--- config.mk ---
export PLATFORM = ihp-sg13g2
export DESIGN_NAME = uart_tx_arb
export DESIGN_NICKNAME = d
export VERILOG_FILES = /design/src/rtl/uart_tx_arb_pkg.sv /design/src/rtl/rr_pick.sv /design/src/rtl/uart_tx_arb.sv
export SDC_FILE = /design/constraint.sdc
export NUM_CORES = 1
export LEC_CHECK = 0
export BUFFER_PORTS_ARGS = -buffer_cell sg13g2_buf_1
export CELL_PAD_IN_SITES_DETAIL_PLACEMENT = 0
export CELL_PAD_IN_SITES_GLOBAL_PLACEMENT = 1
export CORE_MARGIN = 20
export CORE_UTILIZATION = 36
export CTS_BUF_LIST = sg13g2_buf_4 sg13g2_buf_8 sg13g2_buf_16
export DETAILED_ROUTE_END_ITERATION = 8
export PLACE_DENSITY_LB_ADDON = 0.05
export SETUP_SLACK_MARGIN = 0.3
export SLEW_MARGIN = 5
export SYNTH_ARGS = -nofsm -noshare
export SYNTH_HDL_FRONTEND = slang
export SYNTH_SLANG_ARGS = --single-unit
--- constraint.sdc ---
create_clock -name clk -period 1 [get_ports clk]
set_clock_uncertainty 0.1 [all_clocks]
set_input_delay 0 -clock clk [delete_from_list [all_inputs] [get_ports clk]]
set_output_delay 0 -clock clk [all_outputs]
set_load 0.02 [all_outputs]
--- src/rtl/uart_tx_arb_pkg.sv ---
// uart_tx_arb_pkg: shared types and defaults for the UART transmit arbiter.
//   arb_state_t  : IDLE (no owner), LOCK (owner set, holding empty),
//                  LOAD (holding byte full, waiting for the transmitter).
//   NREQ_DEF     : default number of byte-stream requesters.
//   TIMEOUT_DEF  : default idle-owner lock timeout in clk cycles.
package uart_tx_arb_pkg;

  typedef enum logic [1:0] {
    IDLE = 2'd0,
    LOCK = 2'd1,
    LOAD = 2'd2
  } arb_state_t;

  localparam int NREQ_DEF    = 4;
  localparam int TIMEOUT_DEF = 1024;

endpackage

--- src/rtl/rr_pick.sv ---
// rr_pick: combinational round-robin picker.
//   req  [N-1:0]  : request vector
//   ptr  [PW-1:0] : index with highest priority this round
//   pick [N-1:0]  : one-hot first set request at or after ptr (wrapping)
//   any           : at least one request is set
module rr_pick #(
  parameter int N  = 4,
  parameter int PW = (N > 1) ? $clog2(N) : 1
) (
  input  logic [N-1:0]  req,
  input  logic [PW-1:0] ptr,
  output logic [N-1:0]  pick,
  output logic          any
);

  // Two passes instead of a modulo: first the indices at or above ptr,
  // then the wrapped-around indices below it.
  always_comb begin
    pick = '0;
    any  = 1'b0;
    for (int i = 0; i < N; i++) begin
      if (!any && req[i] && (i >= int'(ptr))) begin
        pick[i] = 1'b1;
        any     = 1'b1;
      end
    end
    for (int i = 0; i < N; i++) begin
      if (!any && req[i] && (i < int'(ptr))) begin
        pick[i] = 1'b1;
        any     = 1'b1;
      end
    end
  end

endmodule

--- src/rtl/uart_tx_arb.sv ---
// uart_tx_arb: arbitrates NREQ byte-stream requesters onto one UART
// transmitter. A requester owns the transmitter for a whole message (until
// its last byte has been started), so messages never interleave.
// Ports:
//   clk, rst                 : clock, synchronous active-high reset
//   req_valid/req_data/req_last/req_ready : per-requester byte streams
//   tx_req, tx_data          : holding byte towards the transmitter
//   tx_started               : transmitter latched tx_data (1-cycle pulse)
//   grant                    : one-hot current owner, zero when none
//   busy                     : state is not IDLE
//   state_dbg                : current FSM state for observation
// Build option: define UART_TX_ARB_TIMEOUT_EN to release an owner that sits
// in LOCK without transferring for TIMEOUT cycles.
//
// Handshake: a byte moves from requester i when req_valid[i] and
// req_ready[i] are both high at a rising clk edge; req_ready depends only on
// arbiter state (never on req_valid), and a requester may drop req_valid at
// any time without losing its lock.
module uart_tx_arb
  import uart_tx_arb_pkg::*;
#(
  parameter int NREQ    = NREQ_DEF,
  parameter int TIMEOUT = TIMEOUT_DEF
) (
  input  logic              clk,
  input  logic              rst,
  input  logic [NREQ-1:0]   req_valid,
  input  logic [8*NREQ-1:0] req_data,
  input  logic [NREQ-1:0]   req_last,
  output logic [NREQ-1:0]   req_ready,
  output logic              tx_req,
  output logic [7:0]        tx_data,
  input  logic              tx_started,
  output logic [NREQ-1:0]   grant,
  output logic              busy,
  output arb_state_t        state_dbg
);

  localparam int PW = $clog2(NREQ);

  arb_state_t      state_q, state_d;
  logic [NREQ-1:0] grant_q, grant_d;
  logic [PW-1:0]   owner_q, owner_d;
  logic [PW-1:0]   rr_ptr_q, rr_ptr_d;
  logic [7:0]      tx_data_q, tx_data_d;
  logic            last_q, last_d;

  logic [NREQ-1:0] pick;
  logic            pick_any;
  logic [PW-1:0]   pick_idx;
  logic [PW-1:0]   next_ptr;
  logic            xfer;
  logic            timeout_hit;

  rr_pick #(.N(NREQ), .PW(PW)) u_pick (
    .req  (req_valid),
    .ptr  (rr_ptr_q),
    .pick (pick),
    .any  (pick_any)
  );

  always_comb begin
    pick_idx = '0;
    for (int i = 0; i < NREQ; i++) begin
      if (pick[i]) pick_idx = PW'(i);
    end
  end

  // Priority after a released message goes to the requester after the owner.
  assign next_ptr  = (owner_q == PW'(NREQ - 1)) ? '0 : owner_q + 1'b1;
  assign req_ready = (state_q == LOCK) ? grant_q : '0;
  assign xfer      = |(req_valid & req_ready);

`ifdef UART_TX_ARB_TIMEOUT_EN
  localparam int CW = $clog2(TIMEOUT);
  logic [CW-1:0] cnt_q, cnt_d;

  assign timeout_hit = (state_q == LOCK) && !xfer && (cnt_q == CW'(TIMEOUT - 1));

  // Counts idle LOCK cycles; every other cycle (including the transfer and
  // the cycles outside LOCK) restarts it, so it is zero on entering LOCK.
  always_comb begin
    cnt_d = '0;
    if ((state_q == LOCK) && !xfer && !timeout_hit) cnt_d = cnt_q + 1'b1;
  end

  always_ff @(posedge clk) begin
    if (rst) cnt_q <= '0;
    else     cnt_q <= cnt_d;
  end
`else
  assign timeout_hit = 1'b0;
`endif

  always_comb begin
    state_d   = state_q;
    grant_d   = grant_q;
    owner_d   = owner_q;
    rr_ptr_d  = rr_ptr_q;
    tx_data_d = tx_data_q;
    last_d    = last_q;
    case (state_q)
      IDLE: begin
        if (pick_any) begin
          state_d = LOCK;
          grant_d = pick;
          owner_d = pick_idx;
        end
      end
      LOCK: begin
        if (xfer) begin
          tx_data_d = req_data[{owner_q, 3'b000} +: 8];
          last_d    = req_last[owner_q];
          state_d   = LOAD;
        end else if (timeout_hit) begin
          state_d  = IDLE;
          rr_ptr_d = next_ptr;
          grant_d  = '0;
        end
      end
      LOAD: begin
        if (tx_started) begin
          if (last_q) begin
            state_d  = IDLE;
            rr_ptr_d = next_ptr;
            grant_d  = '0;
          end else begin
            state_d = LOCK;
          end
        end
      end
      default: begin
        state_d = IDLE;
        grant_d = '0;
      end
    endcase
  end

  always_ff @(posedge clk) begin
    if (rst) begin
      state_q   <= IDLE;
      grant_q   <= '0;
      owner_q   <= '0;
      rr_ptr_q  <= '0;
      tx_data_q <= 8'h00;
      last_q    <= 1'b0;
    end else begin
      state_q   <= state_d;
      grant_q   <= grant_d;
      owner_q   <= owner_d;
      rr_ptr_q  <= rr_ptr_d;
      tx_data_q <= tx_data_d;
      last_q    <= last_d;
    end
  end

  assign tx_req    = (state_q == LOAD);
  assign tx_data   = tx_data_q;
  assign grant     = grant_q;
  assign busy      = (state_q != IDLE);
  assign state_dbg = state_q;

endmodule

-- Word level (Yosys, flattened, before mapping)
Index checks and enable logic that the tools add are counted.
Widths: inputs -> output; s select.
- register bits after elaboration: 19
- input bits: 43
- output and inout port bits: 20
- $add $sub $neg: 1
- order comparisons: 7
- equality and inequality tests: 7
- shifts and indexed selects: 1
- mux-type cells: 29
- bitwise gates (word level): 2
- reductions and logical operators: 26
- operators with widths (cell ; number):
    $shiftx 32x6->8 ; 1
    $mux 1 ; 16
    $mux 4 ; 4
    $logic_and 1x1->1 ; 12
    $mux 2 ; 6
    $pmux 4 s3 ; 1
    $logic_not 1->1 ; 6
    $pmux 2 s3 ; 1
    $reduce_and 3->1 ; 2
    $and 4x4->4 ; 1
    $eq 2x2->1 const B ; 2
    $ge 1x2->1 const A ; 2
    $lt 1x2->1 const A ; 2
    $ne 2x1->1 const B ; 2
    $ne 2x2->1 const B ; 2
    $reduce_and 2->1 ; 2
    $reduce_and 4->1 ; 1
    $reduce_or 4->1 ; 1
    $lt 2x3->1 const B ; 1
    $add 2x1->2 const B ; 1
    $bmux 1 s2 ; 1
    $eq 2x1->1 const B ; 1
    $ge 2x2->1 const A ; 1
    $logic_not 2->1 ; 1
    3 further kinds ; 3

-- Depth between registers and ports, before layout
Gate-level depths: netlist of the first run.
- depth after elaboration: 28
- mapped depth: 6

-- By module
A second synthesis of the first run with hierarchy kept.
- cell total of the unflattened synthesis: 139
- area, all modules: 2293.3 sq um
- modules (own cells, without submodules) (module ; instances ; cells each ; area each (sq um)):
    uart_tx_arb ; 1 ; 115 ; 2084.6
    rr_pick ; 1 ; 24 ; 208.7

-- Worst setup path before layout of the first run
No wires, ideal clock.
- kind: register -> register
- start point: register state_q[1], in the netlist state_dbg[1]
- end point: register rr_ptr_q[1]
- setup time: 0.122 ns
- arrival time: 0.804 ns
- data required time: 0.778 ns
- slack: -0.026 ns
- stages on the path, launching flop included: 6
- buffers on the path: 0
- clock period less this slack: 1.026 ns
- cell sequence: dfrbpq_1 -> nor2b_2 -> nand3_1 -> nor2_1 -> a21oi_1 -> nor2_1
- word-level cells in the longest chain between the ends: 2
- RTL lines (element ; line ; source):
    start, declared ; uart_tx_arb.sv:41 ; arb_state_t state_q, state_d;
    start signal, assigned ; uart_tx_arb.sv:148 ; state_q <= state_d;
    $eq 2x2->1 ; -- ;
    named net tx_req ; uart_tx_arb.sv:31 ; output logic tx_req,
    $reduce_and 3->1 (no line) ; -- ;
    end signal, assigned ; uart_tx_arb.sv:151 ; rr_ptr_q <= rr_ptr_d;
    end, declared ; uart_tx_arb.sv:44 ; logic [PW-1:0] rr_ptr_q, rr_ptr_d;
The timed path passes the listed nets, and every way through them passes these cells.
A chain may end at the register's enable or synchronous reset.

-- Final worst setup path of the first run
- start point: register state_q[1], in the netlist state_dbg[1]
- end point: register owner_q[1]
- word-level cells in the longest chain between the ends: 2
- RTL lines (element ; line ; source):
    $logic_not 2->1 ; uart_tx_arb.sv:102 ; case (state_q)
    $reduce_and 2->1 (no line) ; -- ;
    end signal, assigned ; uart_tx_arb.sv:150 ; owner_q <= owner_d;
    end, declared ; uart_tx_arb.sv:43 ; logic [PW-1:0] owner_q, owner_d;
Every way passes these cells.

==> results.json, run 1 <==
{
  "pin_count": 63,
  "antenna_found_initial": 0,
  "holdWs_ns": -0.05085,
  "pre_cts_ws_ns": 0.005306,
  "status": "finished, violations left",
  "insertion_delay_ns": 0.19,
  "clk_pin_slew_worst_paths_ns": 0.04,
  "synth_area_um2": 2183,
  "drt-total-wl_mm": 5.667,
  "final_common_cell": "buf_1",
  "finalHoldViolations": 2,
  "synth_compound_area_share_pct": 12.63,
  "setup_viol": 0,
  "gp_congestion": 0.5586,
  "worst_path_largest_cell_delay_ns": 0.20,
  "violations": "negative hold slack",
  "holdBufCountCts": 1,
  "synth-simple-area-share_pct": 22.53,
  "grt_usage_pct": 5.663,
  "top_layer_used": "Metal4",
  "clockBufferDepth": 2,
  "crit_type": "reg2reg",
  "fin_tns_setup_ns": 0,
  "startpoint_type": "register",
  "synth_comb_area_leader": "simple AND/OR/NAND/NOR gates",
  "grt_max_degree": 9,
  "avgSynthCellArea_um2": 17.05,
  "synth_top_area_share_pct": 42.65,
  "drt_iter0_markers": 54,
  "setup_ws_ns": 0.05589,
  "drive_gt1_share_pct": 31.45,
  "ys_ff_latch": 19,
  "fp-row-count": 19,
  "grt_remaining_overflow": 0,
  "fmax_ghz": 1.059,
  "antenna_cells": 0,
  "cts_htree_levels": 2,
  "cts_buffers": 5,
  "worstPathArrival_ns": 0.92,
  "grt_pass1_wl_mm": 8.474,
  "dpl_cell_area_um2": 2963,
  "ys_warn_count": 1,
  "end_kind": "register",
  "first_global_vias": 1224,
  "yosysTopAreaCell": "dfrbpq_1",
  "nets": 290,
  "hold_path.class": "in2reg",
  "avgRoutedWirePerCell_um": 22.85,
  "drc_errors": 0,
  "synth.area.mux_share_pct": 15.71,
  "min_period_ns": 0.9441,
  "worstPathRequired_ns": 0.97,
  "synth_cell_types": 28,
  "finalCritPeriodShare_pct": 94.41,
  "p_leak_nw": 153.7,
  "power_mw": 1.847,
  "vias_per_cell": 4.867,
  "final_cell_mix": "73 x buf_1, 19 x tiehi, 18 x nand2_2",
  "worstPathCellList": "nor2_2 > inv_4 > buf_4 > nor3_2 > a22oi_1 > nand3_1 > nor2b_1",
  "ant_nets": 0,
  "yosysSeqAreaShare_pct": 42.65,
  "metal4_length_um": 58,
  "core_um2": 5550,
  "peakVddDrop_mv": 8.050,
  "die_w_um": 117.9,
  "crit_fanout": 4,
  "n_tap_cell": 0,
  "netlist_instances": 128,
  "synth_area_leaders": "dfrbpq_1 43%, mux4_1 16%, nand2_1 8.3%, a21oi_1 5.8%, o21ai_1 4.2%",
  "synth-xor-area-share_pct": 0.6651,
  "stdcell_area_um2": 3442,
  "cts_num_sinks": 19,
  "slew_headroom_pct": 91.79,
  "cpMaxStageDelayCell": "dfrbpq_2",
  "die_area_um2": 13890,
  "slew_violations": 0,
  "worst_slew_pin_slew_ns": 0.2058,
  "syn2layout_area_growth_pct": 57.69,
  "port_buffers": 62,
  "cts_root_buffer": "buf_4",
  "drv_fanout": 0,
  "dp_hpwl_mm": 4.571,
  "vias": 1207,
  "cts_tree": "built",
  "start_util_pct": 39.33,
  "drv_cap": 0,
  "die_height_um": 117.9,
  "rsz0062_at_grt": "yes",
  "first_pass_iters": 4,
  "wl_metal3_mm": 2.247,
  "wl_metal2_mm": 3.361,
  "power_density_nw_per_um2": 536.7
}
cell usage after synthesis, drive strengths merged:
cell type,instances
o21ai,10
nor2,7
nor3,1
xnor2,1
dfrbpq,19
mux4,9
nor2b,7
nand2b,1
nor4,2
tiehi,1
nand2,26
inv,6
a22oi,4
buf,6
nand3b,1
nand4,1
and2,6
a21oi,15
nand3,4
or2,1
final timing paths:
| kind | cells past startpoint | endpoint | from | slack, ns |
|---|---|---|---|---|
| worst max register to register | 7 | owner_q[1] | state_dbg[1] | 0.06 |
| worst min-delay path | 3 | grant[0] | req_valid[0] | -0.05 |
| worst min register to register | 2 | tx_data[0] | tx_data[0] | 0.20 |
| worst max-delay path | 7 | owner_q[1] | state_dbg[1] | 0.06 |
worst max-delay path: cells and delay by family (launching register included):
family | cells | cell delay (ns)
AND/OR/NAND/NOR | 4 | 0.31
AO/OA/AOI/OAI | 1 | 0.09
buffers and inverters | 2 | 0.13
flip-flops | 1 | 0.20
cell type report:
class	count	area, um2
clock buffer	5	72.58
clock inverter	3	16.33
fill	303	2108
inverter	6	38.10
multi-input combinational	96	1266
sequential	19	943.5
tie	19	137.9
timing repair buffer	100	967.1
power breakdown:
group | switching, mW | internal [mW]
combinational | 0.170 | 0.198
sequential | 0.0154 | 1.07
clock | 0.200 | 0.193
total | 0.385 | 1.46
cells by family (layout without fill, tap and decap cells):
kind of cell,Yosys count,count (layout)
other,1,19
multiplexers,9,9
buffers and inverters,12,114
AO/OA/AOI/OAI,29,29
flip-flops,19,19
XOR/XNOR,1,1
AND/OR/NAND/NOR,57,57
flip-flops by register name (all words and copies together), names as in the netlist:
register,flops
owner_q,2
last_q,1
tx_data,8
grant,4
rr_ptr_q,2
state_dbg,2
routing by layer:
metal	up-vias	global-route usage [%]
Metal5	-	0
Metal4	0	0
Metal3	15	8.421
Metal2	497	15.09
Metal1	695	-
metrics by stage:
stage | util (%) | hold slack, ns | std cells
2_1_floorplan | - | 0.02089 | 146
3_3_place_gp | 53.38 | 0.1403 | 223
3_5_place_dp | 53.38 | 0.1438 | 223
4_1_cts | 59.17 | -0.04918 | 241
5_1_grt | 62.01 | -0.03130 | 248
6_report | 62.01 | -0.05085 | 248
timing repair:
item	in CTS	in global routing
gates resized for setup	27	23
pin swaps	12	6
setup endpoints to repair	26	27
hold endpoints to repair	3	1
setup buffers	9	7
(Power assumes the default switching activity.)
==> run 2, diff against run 1 <==
CTS_BUF_LIST = default   (was sg13g2_buf_4 sg13g2_buf_8 sg13g2_buf_16)
==> run 2 against run 1 <==
  * The run still ends with negative hold slack unresolved
  * Combinational power about the same
  * Final area about the same
  * Clock power rose by 3%
  * Critical path depth did not move
  * Non-clock buffer count unchanged
  * Register-to-register slack hardly changed
  * Die area unchanged
  * Clock-buffer cell count grew 2
  * Worst hold slack about the same
  * Total power is 0.74% higher
  * Core utilization about the same
  * Via count down 0.50%
  * Critical path type unchanged
  * Highest routed layer unchanged
==> results.json, run 2 (synthesized netlist as in run 1, its figures left out) <==
{
  "status": "finished, violations left",
  "violations": "negative hold slack",
  "insertion_delay_ns": 0.19,
  "startpoint_type": "register",
  "finalCritPeriodShare_pct": 94.62,
  "worstPathArrival_ns": 0.92,
  "fin_util_pct": 61.98,
  "ff2ff_path_depth": 7,
  "drt-total-wl_mm": 5.670,
  "cts_tree": "built",
  "setup_viol": 0,
  "end_kind": "register",
  "stdcell_area_um2": 3440,
  "ant_nets": 0,
  "final_cell_count_no_fill": 248,
  "syn2layout_area_growth_pct": 57.61,
  "holdBufCountCts": 1,
  "clk_pin_slew_worst_paths_ns": 0.04,
  "cts_num_sinks": 19,
  "die_w_um": 117.9,
  "slew_violations": 0,
  "grt_usage_pct": 5.663,
  "cts_htree_levels": 2,
  "fp-row-count": 19,
  "ff2ff_setup_slack_ns": 0.05,
  "slew_headroom_pct": 91.82,
  "antenna_found_initial": 0,
  "worstPathRequired_ns": 0.97,
  "dp.cells": 223,
  "cts_root_buffer": "buf_4",
  "n_tap_cell": 0,
  "drv_cap": 0,
  "port_buffers": 62,
  "fin_tns_setup_ns": 0,
  "crit_fanout": 4,
  "final_cell_mix": "75 x buf_1, 19 x tiehi, 18 x nand2_2",
  "fillers": 304,
  "die_area_um2": 13890,
  "drv_fanout": 0,
  "gp_congestion": 0.5586,
  "pre_cts_ws_ns": 0.005306,
  "final_common_cell": "buf_1",
  "grt_remaining_overflow": 0,
  "grt_pass1_wl_mm": 8.474,
  "cts_buffers": 5,
  "multi_input_comb_area_um2": 1261,
  "crit_type": "reg2reg",
  "seq_area_um2": 943.5,
  "worst_slew_pin_slew_ns": 0.2052,
  "first_global_vias": 1224,
  "clockBufferDepth": 2,
  "power_density_nw_per_um2": 540.9,
  "dpl_cell_area_um2": 2963,
  "start_util_pct": 39.33,
  "nets": 290,
  "power_mw": 1.861,
  "drt_iter0_markers": 55,
  "pin_count": 63,
  "dp_hpwl_mm": 4.571,
  "grt_max_degree": 9,
  "hold_path.class": "in2reg",
  "rsz0062_at_grt": "yes",
  "finalHoldViolations": 2,
  "vias_per_cell": 4.843,
  "drc_errors": 0,
  "largest_reg_flops": 8,
  "avgRoutedWirePerCell_um": 22.86,
  "holdWs_ns": -0.05073,
  "setup_ws_ns": 0.05381,
  "peakVddDrop_mv": 8.023,
  "core_um2": 5550,
  "antenna_cells": 0,
  "die_height_um": 117.9,
  "drive_gt1_share_pct": 31.05,
  "p_leak_nw": 153.7,
  "hold_depth": 3,
  "vias": 1201,
  "min_period_ns": 0.9462,
  "first_pass_iters": 4,
  "fmax_ghz": 1.057
}
-- run 2: changes by cell type in the layout (fill, tap and decap cells not counted) --
cell and change:
buf_1 +2, inv_1 -2, a21oi_2 -1, a21oi_1 +1
-- run 2: what timing repair did --
| action | CTS | global route |
|---|---|---|
| hold endpoints to repair | 3 | 1 |
| setup endpoints to repair | 26 | 27 |
| pin swaps | 12 | 7 |
| setup buffers | 9 | 7 |
| resized for setup | 27 | 22 |
-- run 2: final cells by class --
type	count	share of cell area [%]
clock buffers	7	2.532
clock inverters	1	0.1582
multi-input cells	96	36.66
tie cells	19	4.008
inverters	6	1.108
flip-flops and latches	19	27.43
repair buffers	100	28.11
-- run 2: critical path, cell delays in order (launching register included) --
cell and delay [ns]:
dfrbpq_2 0.20, nor2_2 0.11, inv_4 0.05, buf_4 0.08, nor3_2 0.06, a22oi_1 0.09, nand3_1 0.05, nor2b_1 0.09
-- run 2: path summary, 6_finish.rpt --
path	start	to
max reg2reg	state_dbg[1]	owner_q[1]
max	state_dbg[1]	owner_q[1]
min	req_valid[0]	grant[0]
min reg2reg	tx_data[0]	tx_data[0]
-- run 2: power by group --
| group | switching (mW) | internal [mW] |
|---|---|---|
| combinational | 0.170 | 0.198 |
| clock | 0.196 | 0.210 |
| sequential | 0.0155 | 1.07 |
-- run 2: metal layers --
| metal | wire [um] | GRT usage (%) |
|---|---|---|
| Metal2 | 3396 | 15.09 |
| Metal3 | 2243 | 8.421 |
| Metal4 | 30 | 0 |
| Metal5 | 0 | 0 |
